[src/rtl/id_decode_stage.sv]
// RV32 instruction-decode stage: decodes a fetched instruction into the control
// bundle and holds it in a one-entry ID/EX register with valid/ready flow control.
module id_decode_stage #(
  parameter int XLEN        = 32,
  parameter bit ENABLE_M    = 1'b0,
  parameter bit ENABLE_JALR = 1'b1,
  parameter int CNT_W       = 8
) (
  input  logic             clk,
  input  logic             rst_n,
  input  logic             in_valid,
  output logic             in_ready,
  input  logic [31:0]      in_instr,
  input  logic [XLEN-1:0]  in_pc,
  input  logic             flush,
  output logic             out_valid,
  input  logic             out_ready,
  output logic [31:0]      out_instr,
  output logic [XLEN-1:0]  out_pc,
  output logic             out_regwrite,
  output logic             out_alusrc,
  output logic             out_memwrite,
  output logic             out_branch,
  output logic             out_jump,
  output logic             out_jalr,
  output logic             out_muldiv,
  output logic             out_illegal,
  output logic [2:0]       out_immsrc,
  output logic [1:0]       out_resultsrc,
  output logic [1:0]       out_aluop,
  output logic [CNT_W-1:0] illegal_count
);

  localparam logic [CNT_W-1:0] CNT_MAX = {CNT_W{1'b1}};
  localparam logic [CNT_W-1:0] CNT_ONE = {{(CNT_W-1){1'b0}}, 1'b1};

  // Handshake: a transfer happens on a rising edge where valid && ready are both
  // high; the producer holds its payload stable until then, and out_* stay stable
  // while out_valid && !out_ready.
  logic accept;
  assign in_ready = !flush && (!out_valid || out_ready);
  assign accept   = in_valid && in_ready;

  // ctrl packs {regwrite, immsrc[2:0], alusrc, memwrite, resultsrc[1:0], branch, aluop[1:0], jump}
  logic [11:0] ctrl_raw, dec_ctrl;
  logic        jalr_raw, muldiv_raw, legal, dec_jalr, dec_muldiv, dec_illegal;
  logic [6:0]  opcode, funct7;

  assign opcode = in_instr[6:0];
  assign funct7 = in_instr[31:25];

  always_comb begin
    ctrl_raw   = '0;
    jalr_raw   = 1'b0;
    muldiv_raw = 1'b0;
    legal      = (in_instr[1:0] == 2'b11);
    case (opcode)
      7'b0110011: begin
        ctrl_raw = 12'b1_000_0_0_00_0_10_0;
        if (funct7 == 7'b0000001 && ENABLE_M) muldiv_raw = 1'b1;
        else if (funct7 != 7'b0000000 && funct7 != 7'b0100000) legal = 1'b0;
      end
      7'b0010011: ctrl_raw = 12'b1_000_1_0_00_0_10_0;
      7'b1100011: ctrl_raw = 12'b0_010_0_0_00_1_01_0;
      7'b0000011: ctrl_raw = 12'b1_000_1_0_01_0_00_0;
      7'b0100011: ctrl_raw = 12'b0_001_1_1_00_0_00_0;
      7'b1101111: ctrl_raw = 12'b1_011_0_0_10_0_00_1;
      7'b0110111: ctrl_raw = 12'b1_100_1_0_11_0_00_0;
      7'b0010111: ctrl_raw = 12'b1_100_0_0_11_0_00_0;
      7'b1100111: begin
        if (ENABLE_JALR) begin
          ctrl_raw = 12'b1_000_1_0_10_0_00_1;
          jalr_raw = 1'b1;
        end else begin
          legal = 1'b0;
        end
      end
      default: legal = 1'b0;
    endcase
  end

  // Illegal entries must carry no side effects downstream, so every control is squashed.
  assign dec_illegal = !legal;
  assign dec_ctrl    = legal ? ctrl_raw : 12'b0;
  assign dec_jalr    = legal && jalr_raw;
  assign dec_muldiv  = legal && muldiv_raw;

  always_ff @(posedge clk) begin
    if (!rst_n) begin
      out_valid     <= 1'b0;
      out_instr     <= '0;
      out_pc        <= '0;
      out_regwrite  <= 1'b0;
      out_immsrc    <= '0;
      out_alusrc    <= 1'b0;
      out_memwrite  <= 1'b0;
      out_resultsrc <= '0;
      out_branch    <= 1'b0;
      out_aluop     <= '0;
      out_jump      <= 1'b0;
      out_jalr      <= 1'b0;
      out_muldiv    <= 1'b0;
      out_illegal   <= 1'b0;
      illegal_count <= '0;
    end else begin
      if (flush) begin
        out_valid <= 1'b0;
      end else if (accept) begin
        out_valid     <= 1'b1;
        out_instr     <= in_instr;
        out_pc        <= in_pc;
        out_regwrite  <= dec_ctrl[11];
        out_immsrc    <= dec_ctrl[10:8];
        out_alusrc    <= dec_ctrl[7];
        out_memwrite  <= dec_ctrl[6];
        out_resultsrc <= dec_ctrl[5:4];
        out_branch    <= dec_ctrl[3];
        out_aluop     <= dec_ctrl[2:1];
        out_jump      <= dec_ctrl[0];
        out_jalr      <= dec_jalr;
        out_muldiv    <= dec_muldiv;
        out_illegal   <= dec_illegal;
      end else if (out_ready) begin
        out_valid <= 1'b0;
      end
      if (accept && dec_illegal && illegal_count != CNT_MAX)
        illegal_count <= illegal_count + CNT_ONE;
    end
  end

endmodule

[config.mk]
export PLATFORM = asap7
export DESIGN_NAME = id_decode_stage
export DESIGN_NICKNAME = d
export VERILOG_FILES = /design/src/rtl/id_decode_stage.sv
export SDC_FILE = /design/constraint.sdc
export NUM_CORES = 1
export LEC_CHECK = 0
export BUFFER_PORTS_ARGS = -buffer_cell BUFx4_ASAP7_75t_R
export CAP_MARGIN = 20
export CORE_MARGIN = 2
export CORE_UTILIZATION = 45
export CORNER = TC
export CTS_CLUSTER_SIZE = 24
export DETAILED_ROUTE_END_ITERATION = 10
export GPL_TIMING_DRIVEN = 1
export PLACE_DENSITY = 0.77
export SLEW_MARGIN = 15
export SYNTH_ARGS = -nofsm -noshare
export SYNTH_HDL_FRONTEND = slang
export SYNTH_SLANG_ARGS = --single-unit
[constraint.sdc]
# times in ps, capacitances in fF
create_clock -name clk -period 442 [get_ports clk]
set_input_delay 44.2 -clock clk [delete_from_list [all_inputs] [get_ports clk]]
set_output_delay 44.2 -clock clk [all_outputs]
set_load 1 [all_outputs]
==> run summary, run 1 <==
status - finished, final reports clean
syn_nets - 491
Max rail drop VDD - 3.42 mV
post-cts sizing count - 0
TritonCTS clock tree - built
drt pass-1 iters - 4
Layout Skew - 4.12 ps
YS warnings - 1
CTS Root Cell - BUFx4
area delta synth->final - 34.2%
DRC viols - 0
Vias - 4193
Antenna Cells - 0
Initial Utilization - 46.9%
data arrival time of the critical path - 339 ps
layout cell share with drive strength beyond 1 - 60.0%
count of state elements after synthesis - 86
max-cap violation count - 0
Worst Hold Class - input pin to register
wire length per cell - 2.09 µm
global route overflow - 0
vias in the first global route - 3893
Inserted Clock Buffers - 9
largest cells by area after synthesis - DFFHQNx1 (47%), OA211x2 (16%), OR2x2 (11%), INVx1 (7.8%), BUFx2 (3.7%)
Die Wd - 14.9 µm
I/O pin total - 158
Clock transition at path regs - 27 ps
Max Slew Vio Count - 0
Synth Cell Area - 53.6 µm²
Syn Inst Count - 422
critical path fanouts, max - 42
Synth top area share - 46.8%
Core Region - 114 µm²
Final Hold Vio Count - 0
gp weighted congestion - 0.579
Std-Cell Rows - 39
Pwr Density - 6970 nW/µm²
total chip power - 502 µW
IO buf count - 156
Core Util, Final - 63.0%
FMAX - 3480 MHz
fin crit share - 65.0%
final setup TNS - 0 ps
Worst Setup End Kind - register
Finish-stage setup viols - 0
first-pass GRT wire length - 2070 µm
insertion delay to the later sink of the worst-skew pair - 64 ps
Routed Antenna Nets - 0
die area - 222 µm²
hpwl dp - 1010 µm
area leader, netlist - DFFHQNx1
most frequent cell after synthesis - INVx1
sequential-to-total area share from yosys stat - 46.8%
DR vias/cell - 6.49
hold slack final - 18.3 ps
Finished Cell Area - 72.0 µm²
Synth Area per Inst - 0.127 µm²
drt first-iter violations - 91
Total Wirelength - 1350 µm
headroom to the max-slew limit - 49.4%
Top FF cell, synth - DFFHQNx1
gr usage total - 7.16%
Synth cell types - 29
kind of critical path - register to register
worst-margin pin slew - 162 ps
final net count - 632
RSZ-0062 raised after global routing - false
ys async rst share - 0%
postcts setup bufs - 0
leak pwr - 74.0 nW
depth of the CTS H-tree - 3
Critical Path RT - 494 ps
commonest cells in the netlist - INVx1 (95), DFFHQNx1 (86), OA211x2 (74), OR2x2 (66), BUFx2 (27)
clock sink total - 86
CTS Hold Bufs - 0
Setup crit start kind - register
placed cell area - 70.0 µm²
largest net degree at the start of global routing - 88
final worst path period need - 287 ps
deepest clock path buffer count - 2
die height - 14.9 µm
-- path summary, 6_finish.rpt --
check / end / cells past startpoint / start / slack [ps]
max: illegal_count[3] / 4 / out_valid / 155
min: out_valid / 2 / in_valid / 18
max reg2reg: illegal_count[3] / 4 / out_valid / 155
min reg2reg: illegal_count[4] / 1 / illegal_count[4] / 56
-- critical path, cell delays in order (launching register included) --
cell      delay [ps]
DFFHQNx1          65
OA211x2           87
NAND2x1           61
OR4x2             33
AND3x2            28
-- per-stage QoR --
step,std cells,setup slack (ps)
after global routing,646,139
after global placement,630,137
final,646,155
after CTS,646,153
after detailed placement,630,135
after floorplan,422,182
-- final cells by class --
| type | count | area [µm²] |
|---|---|---|
| tie cells | 1 | 0.0437 |
| well taps | 78 | 2.27 |
| inverters | 96 | 4.21 |
| clock buffers | 13 | 1.74 |
| clock inverters | 3 | 0.248 |
| multi-input cells | 211 | 22.2 |
| repair buffers | 158 | 16.2 |
| fillers | 620 | 42.3 |
| flip-flops and latches | 86 | 25.1 |
-- cells in the final DEF (no fill, tap or decap), drive strengths merged --
cell type and n:
TIELO 1, OAI21 1, INV 99, AND3 5, AOI221 1, OR2 66, AOI21 3, OA21 8
AO31 3, AND4 3, OA211 74, AO21 9, BUF 171, OR3 6, AND5 5, NAND2 7
OR5 1, DFFHQN 86, AO221 1, AND2 9, NOR2 3, OR4 5, AO22 1
-- state kept, by name, indices dropped and copies added, names as in the netlist --
name           flops
out_alusrc         1
out_aluop          2
out_jalr           1
out_regwrite       1
out_pc            32
out_jump           1
out_immsrc         3
out_memwrite       1
out_valid          1
out_resultsrc      2
out_instr         32
illegal_count      8
out_illegal        1
-- where the power goes --
| part | internal [mW] | switching, mW |
|---|---|---|
| Combinational | 0.0576 | 0.0364 |
| Sequential | 0.245 | 0.00409 |
| Clock | 0.0777 | 0.0803 |
-- cell families after synthesis --
logic type,after synthesis,synth area share [%]
other cells,1,0.0816
buf+inv,124,11.8
compound gates,101,22.2
simple gates,110,19.1
flops,86,46.8
-- routing by layer --
layer | track usage [%] | part of all wire (%) | wire length (µm)
M3 | 13.0 | 44 | 588
M6 | 0 | 0 | 0
M4 | 3.55 | 11 | 148
M2 | 14.9 | 37 | 505
M7 | 0 | 0 | 0
M5 | 3.87 | 7.7 | 104
(Power assumes the default switching activity.)
==> run 2, diff against run 1 <==
PLACE_DENSITY = 0.8   (was 0.77)
clock period = 240 ps   (was 442 ps; I/O delays follow)
==> run summary, run 2 (same netlist as run 1, synthesis figures left out) <==
status - complete, but fails checks
failing checks - setup timing
wire length per cell - 2.04 µm
RSZ-0062 raised after global routing - true
post-route insts no fill - 671
Total Wirelength - 1370 µm
hpwl dp - 1090 µm
deepest clock path buffer count - 2
CTS Root Cell - BUFx4
I/O pin total - 158
Max Slew Vio Count - 0
Vias - 4290
Max rail drop VDD - 7.03 mV
WHS Path Cells - 3
Initial Utilization - 46.9%
Final Hold Vio Count - 0
IO buf count - 156
Critical Path RT - 292 ps
DR vias/cell - 6.39
drt first-iter violations - 98
M3 Use GR - 14.1%
fin crit share - 104%
leak pwr - 79.2 nW
Std-Cell Rows - 39
data arrival time of the critical path - 301 ps
GRT M4 Usage - 3.56%
total chip power - 950 µW
final net count - 657
kind of critical path - register to register
layout cell share with drive strength beyond 1 - 61.9%
depth of the CTS H-tree - 3
gp weighted congestion - 0.573
Layout Skew - 3.99 ps
Most Crowded Layer GR - M2
die area - 222 µm²
Routed Antenna Nets - 0
critical path fanouts, max - 6
vias in the first global route - 4046
die height - 14.9 µm
drt pass-1 iters - 4
Reg2Reg Depth - 5
gr usage total - 7.43%
most common cell after layout, fill and taps aside - BUFx4
TritonCTS clock tree - built
Largest regs - out_instr (32), out_pc (32), illegal_count (8)
clock sink total - 86
Core Region - 114 µm²
final worst path period need - 249 ps
Clock transition at path regs - 25 ps
FMAX - 4010 MHz
Worst Setup End Kind - register
worst-margin pin slew - 114 ps
Pwr Density - 12700 nW/µm²
max-cap violation count - 0
Setup crit start kind - register
dpl cells - 649
insertion delay to the later sink of the worst-skew pair - 63 ps
global route overflow - 0
Worst Hold Class - input pin to register
DRC viols - 0
Finish-stage setup viols - 5
GRT M2 Usage - 14.6%
area delta synth->final - 39.5%
final worst slack - -9.15 ps
commonest non-fill, non-tap cells in the layout - BUFx4 (165), INVx1 (95), DFFHQNx1 (86), OA211x2 (74), OR2x2 (66)
largest net degree at the start of global routing - 61
Die Wd - 14.9 µm
headroom to the max-slew limit - 64.4%
Antenna Cells - 0
first-pass GRT wire length - 2150 µm
Inserted Clock Buffers - 9
[run 2: final cells by class]
cell class / instances / area, µm²
fill: 600 / 39.5
sequential: 86 / 25.1
multi-input combinational: 211 / 22.2
timing repair buffer: 183 / 18.8
inverter: 96 / 4.21
tap: 78 / 2.27
clock buffer: 16 / 2.19
tie: 1 / 0.0437
[run 2: power breakdown]
group          internal, mW  switching (mW)  leakage [nW]  total, mW
clock                 0.170           0.138          2.88      0.309
sequential            0.452         0.00729          19.3      0.459
combinational         0.112          0.0692          57.0      0.182
total                 0.735           0.215          79.2      0.950
[run 2: final timing paths]
check	start	endpoint	slack, ps
hold / removal	flush	out_valid	9
hold reg to reg	illegal_count[7]	illegal_count[7]	58
setup / recovery	illegal_count[4]	illegal_count[0]	-9
setup reg to reg	illegal_count[4]	illegal_count[0]	-9
[run 2: layer usage]
layer / wire, µm / up-vias / share of wire [%]
M1: - / 1703 / -
M2: 489 / 2203 / 36
M3: 627 / 271 / 46
M4: 137 / 113 / 10
M5: 118 / 0 / 8.6
M6: 0 / 0 / 0
M7: 0 / - / 0
[run 2: stage by stage]
step	setup TNS (ps)	worst slack (ps)	hold WS (ps)	instance area, µm²	utilization [%]
after global placement	-9.48	-5.00	58.1	71.9	62.9
final	-24.3	-9.15	9.21	74.8	65.5
after CTS	-11.4	-5.81	6.70	74.3	65.0
after floorplan	-49.7	-18.0	43.4	53.6	-
after global routing	-158	-13.2	4.86	74.8	65.5
after detailed placement	-25.0	-11.5	58.8	71.9	62.9
[run 2: what timing repair did]
action,4_1_cts,5_1_grt
gates cloned,0,0
endpoints found under the hold margin,1,0
endpoints found under the setup margin,3,57
gates resized for setup,0,4
hold buffers,1,0
setup buffers,2,3
pin swaps,3,8
[run 2: worst max-delay path: stages (launching register included)]
cell	delay, ps
DFFHQNx1	58
OR5x1	55
OR4x1	47
NAND2x2	25
OR3x1	23
AND3x2	28
==> run 3, diff against run 2 <==
CORE_UTILIZATION = 32   (was 45)
PLACE_DENSITY = 0.62   (was 0.8)
==> run summary, run 3 (same netlist as run 1, synthesis figures left out) <==
combinational share of power - 20.3%
Sw Ratio - 23.7%
fin crit share - 102%
DR vias/cell - 6.15
Largest regs - out_instr (32), out_pc (32), illegal_count (8)
RSZ-0062 raised after global routing - true
M4 WL - 155 µm
Total Wirelength - 1450 µm
Setup crit start kind - register
FMAX - 4070 MHz
Reg power frac - 51.3%
Worst Setup End Kind - register
critical path fanouts, max - 7
final worst path period need - 246 ps
footprint of the multi-input gates - 22.2 µm²
Antenna Cells - 0
data arrival time of the critical path - 309 ps
max-cap violation count - 0
final net count - 655
Die Wd - 16.9 µm
Max rail drop VDD - 3.38 mV
start point of the critical path - illegal_count[2]
hold slack final - 6.86 ps
Internal - 682 µW
gp weighted congestion - 0.567
commonest non-fill, non-tap cells in the layout - BUFx4 (165), INVx1 (95), DFFHQNx1 (86), OA211x2 (74), OR2x2 (66)
failing checks - setup timing
worst-margin pin slew - 80.2 ps
first-pass GRT wire length - 2160 µm
Layout Skew - 4.97 ps
TritonCTS clock tree - built
drt first-iter violations - 50
depth of the CTS H-tree - 3
Final Hold Vio Count - 0
insertion delay to the later sink of the worst-skew pair - 65 ps
Pwr Density - 12000 nW/µm²
leak pwr - 78.2 nW
Core Region - 163 µm²
dpl cells - 665
kind of critical path - register to register
fill cell count - 837
final worst slack - -5.84 ps
most common cell after layout, fill and taps aside - BUFx4
headroom to the max-slew limit - 74.9%
post-route insts no fill - 683
area delta synth->final - 39.0%
Finish-stage setup viols - 11
M2 wire length - 524 µm
I/O pin total - 158
Vias - 4201
clock power share - 28.4%
Initial Utilization - 32.9%
Worst Hold Class - input pin to register
Clock transition at path regs - 26 ps
drt pass-1 iters - 2
wire length per cell - 2.12 µm
FF-to-FF Start - illegal_count[2]
vias in the first global route - 3974
IO buf count - 156
Critical Path RT - 303 ps
gr usage total - 6.03%
Reg2Reg Depth - 6
WL M3 - 647 µm
pre-CTS WS - -7.35 ps
Sw Pwr - 213 µW
WHS Path Cells - 3
layout cell share with drive strength beyond 1 - 61.6%
Std-Cell Rows - 47
DRC viols - 0
deepest clock path buffer count - 2
global route overflow - 0
Inserted Clock Buffers - 9
hold_sp - flush
die area - 287 µm²
die height - 16.9 µm
hpwl dp - 1110 µm
register area - 25.1 µm²
status - complete, but fails checks
CTS Root Cell - BUFx4
clock sink total - 86
largest net degree at the start of global routing - 46
Routed Antenna Nets - 0
Max Slew Vio Count - 0
## run 3: metrics by stage
stage,utilization (%),setup TNS [ps],power [mW],cell area (µm²)
4_1_cts,45.5,-23.6,0.904,74.3
6_report,45.7,-23.2,0.895,74.5
2_1_floorplan,-,-49.7,0.569,53.6
3_5_place_dp,44.3,-64.6,0.657,72.2
5_1_grt,45.7,-317,0.925,74.5
3_3_place_gp,44.3,-25.2,0.656,72.2
## run 3: area by class of cell
| cell class | instances | area share [%] |
|---|---|---|
| inverter | 96 | 5.65 |
| clock buffer | 14 | 2.13 |
| tap | 94 | 3.68 |
| tie | 1 | 0.0587 |
| timing repair buffer | 181 | 25.1 |
| multi-input combinational | 211 | 29.8 |
| sequential | 86 | 33.7 |
## run 3: path summary, 6_finish.rpt
path	to	slack (ps)
min reg2reg	illegal_count[7]	58
max	illegal_count[6]	-6
min	out_valid	7
max reg2reg	illegal_count[6]	-6
## run 3: worst max-delay path, cell delays in order, from the launching register on
cell      delay [ps]
DFFHQNx1          57
OR5x1             54
OR4x1             41
BUFx3             22
AND2x4            22
AND5x1            26
AO21x1            22
## run 3: power groups by stage
stage	clock network (mW)	logic (mW)	registers, mW
2_1_floorplan	0	0.0921	0.477
3_3_place_gp	0	0.179	0.477
3_5_place_dp	0	0.180	0.477
4_1_cts	0.261	0.183	0.459
5_1_grt	0.274	0.191	0.460
6_report	0.254	0.182	0.459
## run 3: what timing repair did
action,in CTS,in global routing
setup buffers,2,0
resized for setup,5,2
hold buffers,1,0
pin swaps,8,35
cloned,1,0
endpoints found under the hold margin,1,0
setup endpoints to repair,44,54
## run 3: routing by layer
| layer | track usage (%) | vias up | part of all wire [%] |
|---|---|---|---|
| M7 | 0 | - | 0 |
| M1 | - | 1697 | - |
| M2 | 12.1 | 2107 | 36 |
| M4 | 2.96 | 114 | 11 |
| M6 | 0 | 0 | 0 |
| M3 | 11.4 | 283 | 45 |
| M5 | 3.13 | 0 | 8.3 |
